**config.mk**
```make
export PLATFORM = ihp-sg13g2
export DESIGN_NAME = alu_exec_unit
export DESIGN_NICKNAME = d
export VERILOG_FILES = /design/src/rtl/alu_exec_unit.sv
export SDC_FILE = /design/constraint.sdc
export NUM_CORES = 1
export LEC_CHECK = 0
export BUFFER_PORTS_ARGS = -buffer_cell sg13g2_buf_4
export CORE_MARGIN = 20
export CORE_UTILIZATION = 50
export DETAILED_ROUTE_END_ITERATION = 8
export MAX_ROUTING_LAYER = Metal4
export PLACE_DENSITY_LB_ADDON = 0.2
export SKIP_CTS_REPAIR_TIMING = 1
export SLEW_MARGIN = 0
export SYNTH_ARGS = -nofsm -noshare
export SYNTH_HDL_FRONTEND = slang
export SYNTH_SLANG_ARGS = --single-unit
```
**constraint.sdc**
```tcl
create_clock -name clk_i -period 3.45 [get_ports clk_i]
set_clock_uncertainty 0.05 [all_clocks]
set_input_delay 0.345 -clock clk_i [delete_from_list [all_inputs] [get_ports clk_i]]
set_output_delay 0.345 -clock clk_i [all_outputs]
set_load 0.02 [all_outputs]
```
**src/rtl/alu_exec_unit.sv**
```systemverilog
// Execution unit for the ALU control encoding: single-cycle logic/arith/compare
// ops plus an iterative shift-add multiplier, with a registered result and zero flag.
module alu_exec_unit #(
    parameter int unsigned WIDTH = 32
) (
    input  logic             clk_i,
    input  logic             rst_i,
    input  logic             start_i,
    input  logic [3:0]       ALUCtrl_i,
    input  logic [2:0]       bonus_control_i,
    input  logic [WIDTH-1:0] src1_i,
    input  logic [WIDTH-1:0] src2_i,
    output logic [WIDTH-1:0] result_o,
    output logic             zero_o,
    output logic             busy_o,
    output logic             done_o,
    output logic             err_o
);

    localparam int unsigned CNT_W = (WIDTH > 1) ? $clog2(WIDTH) : 1;

    localparam logic [3:0] OP_AND = 4'b0000;
    localparam logic [3:0] OP_OR  = 4'b0001;
    localparam logic [3:0] OP_ADD = 4'b0010;
    localparam logic [3:0] OP_SUB = 4'b0110;
    localparam logic [3:0] OP_CMP = 4'b0111;
    localparam logic [3:0] OP_MUL = 4'b1000;

    typedef enum logic {
        S_IDLE,
        S_MUL
    } state_t;

    state_t           state;
    state_t           state_nxt;
    logic [WIDTH-1:0] acc;
    logic [WIDTH-1:0] mcand;
    logic [WIDTH-1:0] mplier;
    logic [WIDTH-1:0] acc_nxt;
    logic [WIDTH-1:0] alu_res;
    logic [CNT_W-1:0] cnt;
    logic             alu_err;
    logic             is_mul;
    logic             mul_last;

    assign is_mul   = (ALUCtrl_i == OP_MUL);
    assign mul_last = (cnt == CNT_W'(WIDTH - 1));
    assign acc_nxt  = mplier[0] ? (acc + mcand) : acc;

    always_ff @(posedge clk_i or negedge rst_i) begin
        if (!rst_i) begin
            state <= S_IDLE;
        end else begin
            state <= state_nxt;
        end
    end

    always_comb begin
        state_nxt = state;
        case (state)
            S_IDLE:  if (start_i && is_mul) state_nxt = S_MUL;
            S_MUL:   if (mul_last) state_nxt = S_IDLE;
            default: state_nxt = S_IDLE;
        endcase
    end

    always_comb begin
        busy_o = (state == S_MUL);
    end

    // Compare variants outside the four defined encodings fall back to slt.
    always_comb begin
        alu_res = '0;
        alu_err = 1'b0;
        case (ALUCtrl_i)
            OP_AND: alu_res = src1_i & src2_i;
            OP_OR:  alu_res = src1_i | src2_i;
            OP_ADD: alu_res = src1_i + src2_i;
            OP_SUB: alu_res = src1_i - src2_i;
            OP_CMP: begin
                case (bonus_control_i)
                    3'b001:  alu_res[0] = ($signed(src1_i) >  $signed(src2_i));
                    3'b100:  alu_res[0] = (src1_i != src2_i);
                    3'b101:  alu_res[0] = ($signed(src1_i) >= $signed(src2_i));
                    default: alu_res[0] = ($signed(src1_i) <  $signed(src2_i));
                endcase
            end
            OP_MUL: alu_res = '0;
            default: alu_err = 1'b1;
        endcase
    end

    always_ff @(posedge clk_i or negedge rst_i) begin
        if (!rst_i) begin
            result_o <= '0;
            zero_o   <= 1'b1;
            done_o   <= 1'b0;
            err_o    <= 1'b0;
            acc      <= '0;
            mcand    <= '0;
            mplier   <= '0;
            cnt      <= '0;
        end else begin
            done_o <= 1'b0;
            err_o  <= 1'b0;
            case (state)
                S_IDLE: begin
                    if (start_i) begin
                        if (is_mul) begin
                            acc    <= '0;
                            mcand  <= src1_i;
                            mplier <= src2_i;
                            cnt    <= '0;
                        end else begin
                            result_o <= alu_res;
                            zero_o   <= (alu_res == '0);
                            done_o   <= 1'b1;
                            err_o    <= alu_err;
                        end
                    end
                end
                S_MUL: begin
                    acc    <= acc_nxt;
                    mcand  <= mcand << 1;
                    mplier <= mplier >> 1;
                    cnt    <= cnt + CNT_W'(1);
                    // Final step publishes the accumulator including this step's add.
                    if (mul_last) begin
                        result_o <= acc_nxt;
                        zero_o   <= (acc_nxt == '0);
                        done_o   <= 1'b1;
                    end
                end
                default: ;
            endcase
        end
    end

endmodule

```
# == Word-level counts from Yosys, hierarchy flattened ==
# Cells that the tools add are included.
# word_totals
reg_bits,137
inputBits,74
out_inout_bits,36
elab_cells,75
# op_classes
n_addsub,4
magnitude_cmp,3
n_eq_ne,14
n_mux,35
n_bitwise,3
n_reduce_logical,7
# op_table
cell,count
32-bit 2-to-1 mux,10
32-bit one-hot mux with 2 select lines,4
31-bit one-hot mux with 4 select lines,1
32-bit adder,2
32-bit logical NOT,2
32-bit bitwise AND,1
32-bit greater-or-equal comparator,1
32-bit > comparator,1
32-bit less-than comparator,1
32-bit != test,1
32-bit bitwise OR,1
32-bit subtractor,1
1-bit 2-to-1 mux,12
5-bit 2-to-1 mux,2
5-bit one-hot mux with 2 select lines,1
"4-bit by 3-bit == test with 1-bit output, second input constant",2
"3-bit == test, second input constant",2
"2-bit != test, second input constant",3
1-bit one-hot mux with 2 select lines,3
6-bit OR reduction,1
"5-bit by 1-bit adder with 5-bit output, second input constant",1
"5-bit == test, second input constant",1
1-bit one-hot mux with 5 select lines,1
"4-bit by 1-bit == test with 1-bit output, second input constant",1
10 further kinds,10

# == Logic depth before layout (Yosys ltp) ==
# Gate-level depths: netlist of the first run.
# logic_depth
depth_word,7
depth_mapped,20

# == Least setup slack after synthesis of the first run ==
# No wires, ideal clock.
# synth_timing
kind,input-to-reg
from,input src2_i[0]
to,register zero_o
setup_time_ns,0.135
arrival_time_ns,2.351
required_ns,3.265
slack_ns,0.914
path_stages,18
cell_sequence,buf_4 > nor2b_1 > a221oi_1 > o21ai_1 > buf_2 > a21oi_1 > or3_1 > buf_4 > a21o_1 > buf_4 > a21oi_1 > a22oi_1 > nor2_1 > mux2_1 > a221oi_1 > nand4_1 > nor4_1 > a221oi_1
# synth_via
elab_chain_cells,7
word_cells_on_any_way,15
# synth_rtl
element,line,rtl
from (decl),12,"input logic [WIDTH-1:0] src2_i,"
"32-bit less-than comparator, or another cell as far along",85,default: alu_res[0] = ($signed(src1_i) < $signed(src2_i));
1-bit one-hot mux with 3 select lines,81,case (bonus_control_i)
1-bit one-hot mux with 5 select lines,75,case (ALUCtrl_i)
32-bit logical NOT (*),116,zero_o <= (alu_res == '0);
1-bit 2-to-1 mux (*),109,if (is_mul) begin
1-bit 2-to-1 mux (*),108,if (start_i) begin
1-bit one-hot mux with 2 select lines (*),106,case (state)
to (signal assigned),116,
to (signal assigned),130,zero_o <= (acc_nxt == '0);
to (decl),14,"output logic zero_o,"
# Every way passes the cells marked *; elsewhere a longest branch is shown, timed or not. The select of a mux whose other input is x is not followed.
# A chain may end at the register's enable or synchronous reset.

# == Final worst setup path of the first run ==
# layout_timing
from,register acc[6]
to,register zero_o
# layout_via
elab_chain_cells,5
# layout_rtl
element,line,rtl
from (decl),36,logic [WIDTH-1:0] acc;
from (signal assigned),123,acc <= acc_nxt;
32-bit adder,48,assign acc_nxt = mplier[0] ? (acc + mcand) : acc;
32-bit 2-to-1 mux (*),48,
32-bit logical NOT (*),130,
1-bit 2-to-1 mux (*),128,if (mul_last) begin
1-bit one-hot mux with 2 select lines (*),106,
# Marks and branches as above.

==> flow_summary.toml, run 1 <==
[cells_and_area]
syn2layout_area_growth_pct = 8.58
diodes = 0
design_area_um2 = 28100
drive_above_1_share_pct = 7.54
nNetsFinal = 2335

[grt]
grt_pass1_vias = 15100
grt_max_degree = 17
grt_use_total_pct = 16.4
grt_overflow_total = 0
antenna_found_initial = 0
grt_pass1_wl_mm = 102

[power]
switching_share_pct = 33.3
p_int_w = 0.00554
power_leakage_nw = 1540
ir_worst_vdd_mv = 4.16
comb_power_share_pct = 34.9
p_switching_w = 0.00277
p_clk_share_pct = 24.1
p_seq_share_pct = 41.0
powerDensity_nw_per_um2 = 296

[critical_path]
worstPathMaxFanout = 8
reg2reg_to = "zero_o"
critPathBufInv = 0
rrSetupSlack_ps = 420
ff2ff_path_depth = 13
cp_top_family = "compound AO/OA/AOI/OAI gates"
endpoint_kind = "register"
worstSetupPathType = "register to register"
timing.rr.start = "acc[6]"
crit_path_max_incr_delay_ps = 480
worstPathCellList = "or2_1 > nand3_1 > a21oi_2 > a221oi_1 > a221oi_1 > o21ai_1 > nand3_1 > o21ai_1 > o21ai_1 > nand2_1 > nor4_1 > and4_1 > a221oi_1"
slowest_stage = "a221oi_1"
critPathRequiredTime_ps = 3620
cp-start-kind = "register"
crit_arrival_ps = 3200

[min_path]
hold_path_class = "input pin to register"
hold_depth = 3
hp-start = "start_i"
min_to = "err_o"

[route]
drc = 0
post_drt_wl_per_cell_um = 29.0
drtAntennaViolNets = 0
viasPerCell = 6.97
firstDrtPassIters = 5
drt_wl_total_mm = 65.8
drt_iter0_drc = 1227
vias = 15800

[clocking]
htreeDepth = 5
cts_tree = "built"
clkTransAtPathRegs_ps = 30
cts_buffers = 49
clk_latency_ps = 370
ctsRootBufferMaster = "buf_8"
clockBufferDepth = 3
clock_sinks = 137

[yosys]
syn_avg_cell_area_um2 = 11.8
synth_cell_types = 35
synthCells = 2194
synth_top_area_share_pct = 25.9
synth.yosys.seq_area_share_pct = 25.9
syn-num-nets = 2268
yosys-top-cells-count = "o21ai_1, nand2_1, a21oi_1"
ys_top_cells_by_area = "dfrbpq_1, o21ai_1, a21oi_1, nand2_1, buf_1"
yosysMostFrequentCell = "o21ai_1"
ys_seq_elements = 137
synthFlopType = "dfrbpq_1"
yosys_warnings = 1
synth_area_leader_cell = "dfrbpq_1"
syn_area_um2 = 25900

[sta]
finalSetupTns_ps = 0
max_freq_mhz = 330
grt_setup_unrepaired = "no"
setup_violations = 0
tightest_slew_ps = 688
slew-limit-headroom_pct = 72.5
drv_fanout = 1
slew_viol_final = 0
hold_viol = 0
timing.final.crit_period_ps = 3030
fin_worst_hold_slack_ps = 120
period_share_pct = 87.8

[status]
violations = "fanout limit"
status = "complete, but fails checks"

[floorplan]
start_util_pct = 51.1
rows = 59
ioPinCount = 110
dieWidth_um = 268
core_um2 = 50600
die_h_um = 268
fp.dieArea_um2 = 71600
well_tap_count = 0

[job]
max_cap_viol_count = 0

[placed_design]
dpl-instance-area_um2 = 26500
post-dp-hpwl_mm = 53.3
gp_congestion = 0.638
portBuffers = 109
==> layer usage <==
| layer | vias up | track usage, % | wire length, um |
|---|---|---|---|
| Metal1 | 7753 | - | - |
| Metal2 | 7365 | 28.1 | 31100 |
| Metal3 | 693 | 19.5 | 30600 |
| Metal4 | 0 | 0.576 | 4140 |
| Metal5 | - | - | 0 |
==> flip-flops by register name, indices dropped and copies added (netlist names) <==
| register | flops |
|---|---|
| acc | 32 |
| busy_o | 1 |
| err_o | 1 |
| mcand | 32 |
| done_o | 1 |
| zero_o | 1 |
| mplier | 32 |
| cnt | 5 |
| result_o | 32 |
==> stage by stage <==
step	setup WS [ps]	cells	power [W]	utilization, %
finish	421	2268	0.00831	55.5
global route	109	2268	0.00873	55.5
CTS	452	2268	0.00828	55.5
floorplan	914	2194	0.00538	-
detailed placement	346	2210	0.00626	52.4
global placement	409	2210	0.00620	52.4
==> placed cells by master, fill, tap and decap left out, types with 41 or more instances in the layout <==
cell type,count
and2_1,47
xnor2_1,71
nor3_1,64
a21oi_1,213
a221oi_1,46
nor2_1,204
nand4_1,44
nand2_1,254
dfrbpq_1,137
nand3_1,97
buf_1,184
o21ai_1,284
a21o_1,42
mux2_1,41
buf_4,110
inv_1,98
==> worst reg2reg max path, delay by kind of cell, from the launching register on <==
kind	cells	stage delay, ps
AO/OA/AOI/OAI	7	1390
AND/OR/NAND/NOR	6	1200
flip-flops	1	240
==> layout make-up <==
type / count / area, um^2
Inverter: 90 / 492
Timing Repair Buffer: 294 / 2930
Fill cell: 3008 / 22500
Clock buffer: 49 / 1500
Clock inverter: 9 / 49.0
Multi-Input combinational cell: 1689 / 16400
Sequential cell: 137 / 6710
==> kinds of logic (layout without fill, tap and decap cells) <==
family,after synthesis,in the layout,share of synthesized area (%)
multiplexers,41,41,2.87
AO/OA/AOI/OAI,628,628,23.9
buffers and inverters,368,442,10.7
AND/OR/NAND/NOR,910,910,30.5
XOR/XNOR,110,110,6.17
flip-flops,137,137,25.9
==> power by group through the flow <==
stage          sequential, W  combinational, W  clock [W]
6_report             0.00341           0.00290    0.00201
5_1_grt              0.00346           0.00318    0.00209
4_1_cts              0.00340           0.00286    0.00201
3_5_place_dp         0.00341           0.00285          0
3_3_place_gp         0.00340           0.00280          0
2_1_floorplan        0.00323           0.00214          0
==> how the worst max path moves through the flow <==
stage / startpoint / end / slack [ps] / depth (start not counted)
4_1_cts: acc[5] / zero_o / 450 / 13
5_1_grt: mcand[0] / zero_o / 110 / 12
3_5_place_dp: src2_i[4] / zero_o / 350 / 16
2_1_floorplan: src2_i[0] / zero_o / 910 / 18
6_report: acc[6] / zero_o / 420 / 13
3_3_place_gp: src2_i[0] / zero_o / 410 / 15
Note: power is estimated with default switching activity, not from simulation.
==> run 2, diff against run 1 <==
--- a/config.mk
+++ b/config.mk
@@ -5,10 +5,10 @@
 export SDC_FILE = /design/constraint.sdc
 export NUM_CORES = 1
 export LEC_CHECK = 0
-export BUFFER_PORTS_ARGS = -buffer_cell sg13g2_buf_4
 export CORE_MARGIN = 20
 export CORE_UTILIZATION = 50
 export DETAILED_ROUTE_END_ITERATION = 8
+export DONT_BUFFER_PORTS = 1
 export MAX_ROUTING_LAYER = Metal4
 export PLACE_DENSITY_LB_ADDON = 0.2
 export SKIP_CTS_REPAIR_TIMING = 1
==> run 2 against run 1 <==
Against the previous run: the run still ends with fanout limit unresolved; maximum frequency increased by 2.5%; final cell count decreased by 7.7%; setup slack improved by 74 ps; core utilization decreased by 4.1 points; design area decreased by 7.3%; non-clock buffer count decreased by 174; register-to-register slack improved by 70 ps; critical path depth increased by 1; global-route usage decreased by 0.41 points; critical endpoint unchanged.
==> flow_summary.toml, run 2 (synthesized netlist as in run 1, its figures left out) <==
[status]
status = "complete, but fails checks"
violations = "fanout limit"

[sta]
slew_viol_final = 0
tightest_slew_ps = 796
finalSetupTns_ps = 0
hold_viol = 0
period_share_pct = 85.7
drv_fanout = 1
timing.final.crit_period_ps = 2960
slew-limit-headroom_pct = 68.3
grt_setup_unrepaired = "no"
setup_violations = 0
fin_ws_ps = 494
max_freq_mhz = 338

[clocking]
cts_buffers = 49
htreeDepth = 5
ctsRootBufferMaster = "buf_8"
clock_sinks = 137
cts_tree = "built"
clkTransAtPathRegs_ps = 30
clockBufferDepth = 3
clk_latency_ps = 380

[floorplan]
die_h_um = 268
core_um2 = 50600
rows = 59
dieWidth_um = 268
start_util_pct = 51.1
well_tap_count = 0
fp.dieArea_um2 = 71600
ioPinCount = 110

[power]
ir_worst_vdd_mv = 5.95
power_leakage_nw = 1650
powerDensity_nw_per_um2 = 307
power_w = 0.00798

[cells_and_area]
fin_cells = 2094
final_common_cell = "o21ai_1"
diodes = 0
register_area_um2 = 6710
design_area_um2 = 26000
multiInputGateArea_um2 = 16400
most-common-layout-cells = "o21ai_1, nand2_1, a21oi_1, nor2_1, dfrbpq_1"
nNetsFinal = 2161
fillers = 3034
syn2layout_area_growth_pct = 0.638
drive_above_1_share_pct = 3.06

[critical_path]
worstPathMaxFanout = 8
critPathRequiredTime_ps = 3630
slowest_stage = "a221oi_1"
endpoint_kind = "register"
crit_path_max_incr_delay_ps = 520
critPathBufInv = 0
cp-start-kind = "register"
worstPathCellList = "o21ai_1 > a21o_1 > a21oi_2 > a221oi_1 > a221oi_1 > or3_1 > nand3_1 > xor2_1 > nand4_1 > nor4_1 > nand4_1 > nor4_2 > and4_1 > a221oi_1"
crit_arrival_ps = 3140
cp_top_family = "simple AND/OR/NAND/NOR gates"
critPathMostFrequentCell = "a221oi_1"
worstSetupPathType = "register to register"

[grt]
antenna_found_initial = 0
grt_pass1_wl_mm = 98.0
grt_overflow_total = 0
grt_use_total_pct = 15.9
grt_pass1_vias = 14400
grt_max_degree = 138

[route]
vias = 15200
firstDrtPassIters = 7
viasPerCell = 7.24
wl_metal4_mm = 3.90
drt_iter0_drc = 1308
drtAntennaViolNets = 0
route.metal3.wl_mm = 30.4
wl_metal2_mm = 30.4
drt_wl_total_mm = 64.7
post_drt_wl_per_cell_um = 30.9
drc = 0

[placed_design]
gp_congestion = 0.651
dpl-instance-area_um2 = 24500
portBuffers = 0
pre_cts_ws_ps = 388
post-dp-hpwl_mm = 50.4
place_inst = 2036

[job]
max_cap_viol_count = 0

[min_path]
hold_path_class = "input pin to register"
run 2: area by class of cell:
type                       count  area share (%)
multi-input combinational   1689            63.0
inverter                      90            1.89
clock buffer                  49            5.78
timing repair buffer         120            3.36
clock inverter                 9           0.188
sequential                   137            25.8
run 2: final timing paths:
path	depth (start not counted)	slack, ps	from	to
min in group asynchronous	0	60	rst_i	acc[25]
max in group asynchronous	0	3160	rst_i	cnt[3]
min	2	40	src2_i[31]	mplier[31]
max	14	490	mcand[2]	zero_o
min reg2reg	2	240	mplier[31]	mplier[30]
max reg2reg	14	490	mcand[2]	zero_o
run 2: power breakdown:
group          switching (W)  internal, W  total [W]
sequential          0.000521      0.00300    0.00353
clock               0.000645      0.00138    0.00203
combinational        0.00148     0.000949    0.00243
run 2: per-layer routing:
metal | global-route usage [%] | vias to the layer above | part of all wire [%]
Metal5 | - | - | 0
Metal4 | 0.192 | 0 | 6.0
Metal3 | 19.3 | 633 | 47
Metal2 | 27.4 | 7121 | 47
Metal1 | - | 7407 | -
run 2: metrics by stage:
stage	hold slack, ps	util (%)
4_1_cts	16.2	51.4
6_report	37.2	51.4
3_5_place_dp	228	48.4
3_3_place_gp	228	48.4
5_1_grt	7.20	51.4
2_1_floorplan	218	-
